--- config.mk ---
export PLATFORM = asap7
export DESIGN_NAME = pwm_generator
export DESIGN_NICKNAME = d
export VERILOG_FILES = /design/src/rtl/pwm_generator_pkg.sv /design/src/rtl/clk_prescaler.sv /design/src/rtl/pwm_generator.sv
export SDC_FILE = /design/constraint.sdc
export NUM_CORES = 1
export LEC_CHECK = 0
export BUFFER_PORTS_ARGS = -buffer_cell BUFx3_ASAP7_75t_R
export CORE_UTILIZATION = 35
export CORNER = TC
export DETAILED_ROUTE_END_ITERATION = 6
export GPL_TIMING_DRIVEN = 0
export SLEW_MARGIN = 20
export SYNTH_ARGS = -nofsm -noshare
export SYNTH_HDL_FRONTEND = slang
export SYNTH_SLANG_ARGS = --single-unit
export TNS_END_PERCENT = 10
--- constraint.sdc ---
# times in ps, capacitances in fF
create_clock -name clk -period 660 [get_ports clk]
set_input_delay 132 -clock clk [delete_from_list [all_inputs] [get_ports clk]]
set_output_delay 132 -clock clk [all_outputs]
set_load 0.5 [all_outputs]
--- src/rtl/pwm_generator_pkg.sv ---
// Shared constants and helpers for the PWM generator.
package pwm_generator_pkg;

    localparam int PRESCALE_DEFAULT = 13;
    localparam int CNT_W            = 8;
    localparam int N_OUT            = 16;

    localparam logic [CNT_W-1:0] CNT_MAX = '1;

    // Full-scale duty is forced high so the output never dips at the wrap.
    function automatic logic pwm_level(input logic [CNT_W-1:0] cnt,
                                       input logic [CNT_W-1:0] duty_val);
        return (duty_val == CNT_MAX) || (cnt < duty_val);
    endfunction

endpackage

--- src/rtl/clk_prescaler.sv ---
// Free-running clock-enable generator: tick is high for one cycle every PRESCALE cycles.
module clk_prescaler
    import pwm_generator_pkg::*;
#(
    parameter int PRESCALE = PRESCALE_DEFAULT
) (
    input  logic clk,
    input  logic rst_n,
    output logic tick
);

    localparam int W = (PRESCALE > 1) ? $clog2(PRESCALE) : 1;
    localparam logic [W-1:0] LAST = W'(PRESCALE - 1);

    logic [W-1:0] cnt;

    always_ff @(posedge clk or negedge rst_n) begin
        if (!rst_n) begin
            cnt <= '0;
        end else if (cnt == LAST) begin
            cnt <= '0;
        end else begin
            cnt <= cnt + W'(1);
        end
    end

    assign tick = (cnt == LAST);

endmodule

--- src/rtl/pwm_generator.sv ---
// 16-channel PWM generator with shared duty, per-channel enable and static/PWM select.
module pwm_generator
    import pwm_generator_pkg::*;
#(
    parameter int PRESCALE = PRESCALE_DEFAULT
) (
    input  logic             clk,
    input  logic             rst_n,
    input  logic             cfg_valid,
    input  logic [N_OUT-1:0] en_out,
    input  logic [N_OUT-1:0] en_pwm,
    input  logic [CNT_W-1:0] duty,
    output logic [N_OUT-1:0] out,
    output logic             period_start
);

    // cfg_valid is a valid-only strobe with no ready: every cycle it is high,
    // en_out/en_pwm/duty are sampled and accepted unconditionally.

    logic             tick;
    logic             wrap;
    logic             level;
    logic [CNT_W-1:0] period_cnt;
    logic [CNT_W-1:0] active_duty;
    logic [CNT_W-1:0] pending_duty;
    logic             pending_flag;
    logic [N_OUT-1:0] en_out_q;
    logic [N_OUT-1:0] en_pwm_q;

    clk_prescaler #(
        .PRESCALE(PRESCALE)
    ) u_prescaler (
        .clk  (clk),
        .rst_n(rst_n),
        .tick (tick)
    );

    assign wrap  = tick && (period_cnt == CNT_MAX);
    assign level = pwm_level(period_cnt, active_duty);

    always_ff @(posedge clk or negedge rst_n) begin
        if (!rst_n) begin
            period_cnt <= '0;
        end else if (tick) begin
            period_cnt <= period_cnt + CNT_W'(1);
        end
    end

    always_ff @(posedge clk or negedge rst_n) begin
        if (!rst_n) begin
            en_out_q <= '0;
            en_pwm_q <= '0;
        end else if (cfg_valid) begin
            en_out_q <= en_out;
            en_pwm_q <= en_pwm;
        end
    end

    // Duty only moves into the active register at a period boundary.
    always_ff @(posedge clk or negedge rst_n) begin
        if (!rst_n) begin
            active_duty  <= '0;
            pending_duty <= '0;
            pending_flag <= 1'b0;
        end else if (cfg_valid && wrap) begin
            active_duty  <= duty;
            pending_duty <= duty;
            pending_flag <= 1'b0;
        end else if (cfg_valid) begin
            pending_duty <= duty;
            pending_flag <= 1'b1;
        end else if (wrap && pending_flag) begin
            active_duty  <= pending_duty;
            pending_flag <= 1'b0;
        end
    end

    always_ff @(posedge clk or negedge rst_n) begin
        if (!rst_n) begin
            out          <= '0;
            period_start <= 1'b0;
        end else begin
            out          <= en_out_q & (~en_pwm_q | {N_OUT{level}});
            period_start <= wrap;
        end
    end

endmodule

==> results by stage <==
Hold path:
- The startpoint identified for the worst hold timing path is active_duty[1].
- The class of the tightest hold or removal check is reg2reg.
- The worst hold path terminates at active_duty[1].
- Along the worst hold path, the cell count comes to 1.

Floorplanning:
- The starting utilization of the core area is a little over a third.
- After floorplanning, the core was divided into 45 placement rows.
- The die is 14.2 microns wide.
- The area enclosed by the die boundary is 203 sq um.
- 60 I/O pins were placed.
- The core outline area is between 100 and 150 sq um.
- The die extent in y is approximately 14 microns.

Placed design:
- The half-perimeter wire length of the detailed placement result is roughly 730 microns.
- The final weighted congestion of routability-driven global placement is 0.532.
- Buffers placed on the I/O ports in this run total between 50 and 60.
- The cell total after placement is 566.

Layout:
- After filler insertion, the fill cell instance count of the layout stands at 763.
- The synthesis-to-layout area growth is 26.3%.
- The area occupied by registers is a little under 30 sq um.
- The proportion of layout cells with a drive suffix above 1 is a little under a third.
- The number of inserted diodes is 0.
- The multi-input combinational cell area is roughly 19 sq um.
- The count of cells in the finished layout, fillers not included, comes to between 500 and 600.
- The final layout contains 532 nets.

Power and ir drop:
- Overall power consumption after layout is estimated at between 200 and 300 uW.
- The maximum VDD drop is ~1.3 mV.
- For this design the static power due to leakage is 44.3 nW.
- In this run the power density over the cells is 4020 nW/um^2.

Setup path:
- The largest individual stage delay along the critical path comes from the cell DFFASRHQNx1.
- Data on the critical path is required at its endpoint by a little over 700 ps.
- The delay of the slowest cell on the worst path is between 80 and 90 ps.
- The endpoint class of the critical path is a flop.
- The critical path contains buffers and inverters numbering 2 combined.
- At the worst endpoint, the arrival time is between 300 and 400 ps.
- The worst-case register-to-register setup slack is roughly 350 ps.
- For the worst flop-to-flop path, the logic depth is 6.
- STA classifies the critical path startpoint as a flop.
- The setup path with the least slack is of type reg2reg.
- The dominant cell type by count on the critical path is OR5x1.
- The top cell family by delay on the critical path is simple AND/OR/NAND/NOR gates.
- The critical path goes through INVx2 -> OR5x1 -> OR5x1 -> BUFx6f -> NAND2x1 -> OA21x2.
- Tracing the worst setup path back leads to its startpoint at u_prescaler.cnt[1].
- Of all nets on the critical path, the largest fanout is 10.
- The worst register-to-register path begins at u_prescaler.cnt[1].
- The destination of the worst register-to-register timing path is active_duty[5].

Global routing:
- The final global-route overflow total is 0.
- In the global route stage, overall resource usage came out at roughly 6.5%.
- The first-pass GRT wire length is about 1600 microns.
- Entering global routing, the biggest net connects 79 pins.
- The via count of the first global-routing pass came to 3278.

Drt:
- The average wire per cell in the routed design is roughly 1.8 microns.
- In the routed design, unresolved DRC markers number 0.
- The initial detailed-routing violation count is 80.
- Wires add up to 1030 microns.
- The count of nets left with antenna violations once routing finished came out at 0.
- Dividing the detail-routed via count by the number of cells gives ~6.0.
- The total via count after detailed routing is 3502.
- The first-pass iteration count of the detailed router is 4.

Timing:
- The time the final worst path needs with I/O delays and setup is between 300 and 400 ps.
- The max-slew violation count is 0.
- The maximum achievable frequency is about 3.2 GHz.
- The worst setup skew after layout is ~4.1 ps.
- Setup repair after global routing left no endpoint under its margin.
- The final critical path takes up around 47% of the cycle.
- The total negative setup slack is 0 ps.
- The final count of hold timing violations is 0.
- For the pin with the worst max-slew slack, the measured transition is roughly 85 ps.
- The normalized max-slew margin is 73.4%.
- The setup violation total in the final timing report is 0.

Logic synthesis:
- The biggest area consumer among synthesized cells is DFFASRHQNx1.
- The cell area that synthesis handed to floorplanning was approximately 52 sq um.
- The synthesized design devotes to its leading area cell type 56.3% of total area.
- The number of synthesized register bits is 78.
- A synthesized cell averages approximately 0.15 sq um.
- After synthesis, the share of flip-flops with an asynchronous set or reset is 100%.
- Counting distinct cell types in the post-synthesis netlist gives 28.
- The instance count of the mapped netlist is 340.
- The main flop type after synthesis is DFFASRHQNx1.
- The share of the yosys chip area belonging to registers is between 50% and 60%.
- By area the synthesized netlist is led by DFFASRHQNx1 56%, AO21x1 6.8%, OR3x1 6.2%.
- For this run, the number of Yosys warnings is 1.

CTS:
- The clock transition at the registers of the reported paths is between 20 and 25 ps.
- The insertion delay of the later-clocked pin in the worst-skew pair is between 60 and 70 ps.
- The number of H-tree branching levels is 3.
- Clock tree synthesis selected as its root buffer the cell BUFx4.
- The number of resized instances in the post-cts repair step is 0.
- The number of hold-repair buffers added at the cts stage is 0.
- TritonCTS built the clock tree.
- In this run the post-CTS setup repair buffer count came out at 0.
- The number of clock buffers added by TritonCTS is 9.
- The CTS sink count is 78.
- The clock passes through at most 2 buffers.

Outcome:
- The flow ran to the end, and the final reports show no timing, DRC or antenna violations.

Flow run:
- The count of maximum capacitance violations is 0.
[synthesized netlist by cell type, types with 2 or more instances]
master	n
DFFASRHQNx1	78
INVx1	51
AO21x1	41
OR3x1	37
NOR2x1	26
AND2x2	17
OA211x2	17
BUFx2	15
NAND2x1	8
OA21x2	8
AO22x1	7
AOI22x1	6
XNOR2x2	6
OR4x1	3
XOR2x2	3
AND3x1	2
INVx2	2
OA222x2	2
OR5x1	2
[kinds of logic (layout without fill, tap and decap cells)]
kind of cell	Yosys count	count (layout)	synth area share, %
other	1	78	0.0833
adders and majority gates	1	1	0.250
buffers and inverters	69	146	6.83
DFF	78	78	56.3
and+or+nand+nor	98	98	16.8
AOI/OAI and AO/OA	84	84	17.0
xor gates and xnor gates	9	9	2.75
[metal layers]
| layer | vias to the layer above | wire (microns) | part of all wire [%] | GRT usage (%) |
|---|---|---|---|---|
| M4 | 34 | 92 | 9.0 | 2.28 |
| M6 | 0 | 0 | 0 | 0 |
| M3 | 160 | 478 | 47 | 12.1 |
| M5 | 0 | 36 | 3.5 | 2.44 |
| M7 | - | 0 | 0 | 0 |
| M1 | 1348 | - | - | - |
| M2 | 1960 | 419 | 41 | 15.2 |
[stage by stage]
| step | setup slack (ps) | util (%) | area (sq um) | hold WS, ps |
|---|---|---|---|---|
| finish | 351 | 44.7 | 66.3 | 63.1 |
| global route | 342 | 44.7 | 66.3 | 65.5 |
| CTS | 351 | 44.3 | 65.7 | 63.3 |
| detailed placement | 319 | 42.9 | 63.6 | 63.9 |
| global placement | 319 | 42.9 | 63.6 | 63.7 |
| floorplan | 352 | - | 55.9 | 57.8 |
[layout make-up]
type | count | share of cell area, %
tie cells | 78 | 5.15
well taps | 90 | 3.96
plain buffers | 16 | 1.87
clock inverters | 1 | 0.110
clock buffers | 15 | 2.95
flip-flops and latches | 78 | 44.6
multi-input cells | 192 | 29.1
repair buffers | 61 | 8.75
inverters | 53 | 3.54
[worst max-delay path by stage]
stage	to	slack [ps]	depth (start not counted)
finish	active_duty[5]	351	6
global route	active_duty[5]	342	6
CTS	active_duty[5]	351	6
detailed placement	active_duty[5]	319	7
global placement	active_duty[2]	319	7
floorplan	active_duty[2]	352	6
[where the power goes]
part | internal [mW] | switching [mW]
combinational | 0.0212 | 0.0197
clock | 0.0555 | 0.0467
sequential | 0.118 | 0.00541
total | 0.194 | 0.0718
[sequential cells by signal (all words and copies together) (netlist names)]
name,cells
en_out_q,16
en_pwm_q,16
out,16
active_duty,8
pending_duty,8
period_cnt,8
u_prescaler.cnt,4
pending_flag,1
period_start,1
[worst register-to-register path, stage by stage (launching register included)]
cell and delay (ps):
DFFASRHQNx1 82, INVx2 19, OR5x1 64, OR5x1 60, BUFx6f 29, NAND2x1 16, OA21x2 23
[placed cells by master (no fill, tap or decap), drive strengths merged, types with 17 or more instances in the layout]
| cell | netlist | final |
|---|---|---|
| BUF | 16 | 92 |
| DFFASRHQN | 78 | 78 |
| TIEHI | 1 | 78 |
| INV | 53 | 54 |
| AO21 | 41 | 41 |
| OR3 | 37 | 37 |
| NOR2 | 27 | 27 |
| AND2 | 17 | 17 |
| OA211 | 17 | 17 |
Note: power is estimated with default switching activity, not from simulation.
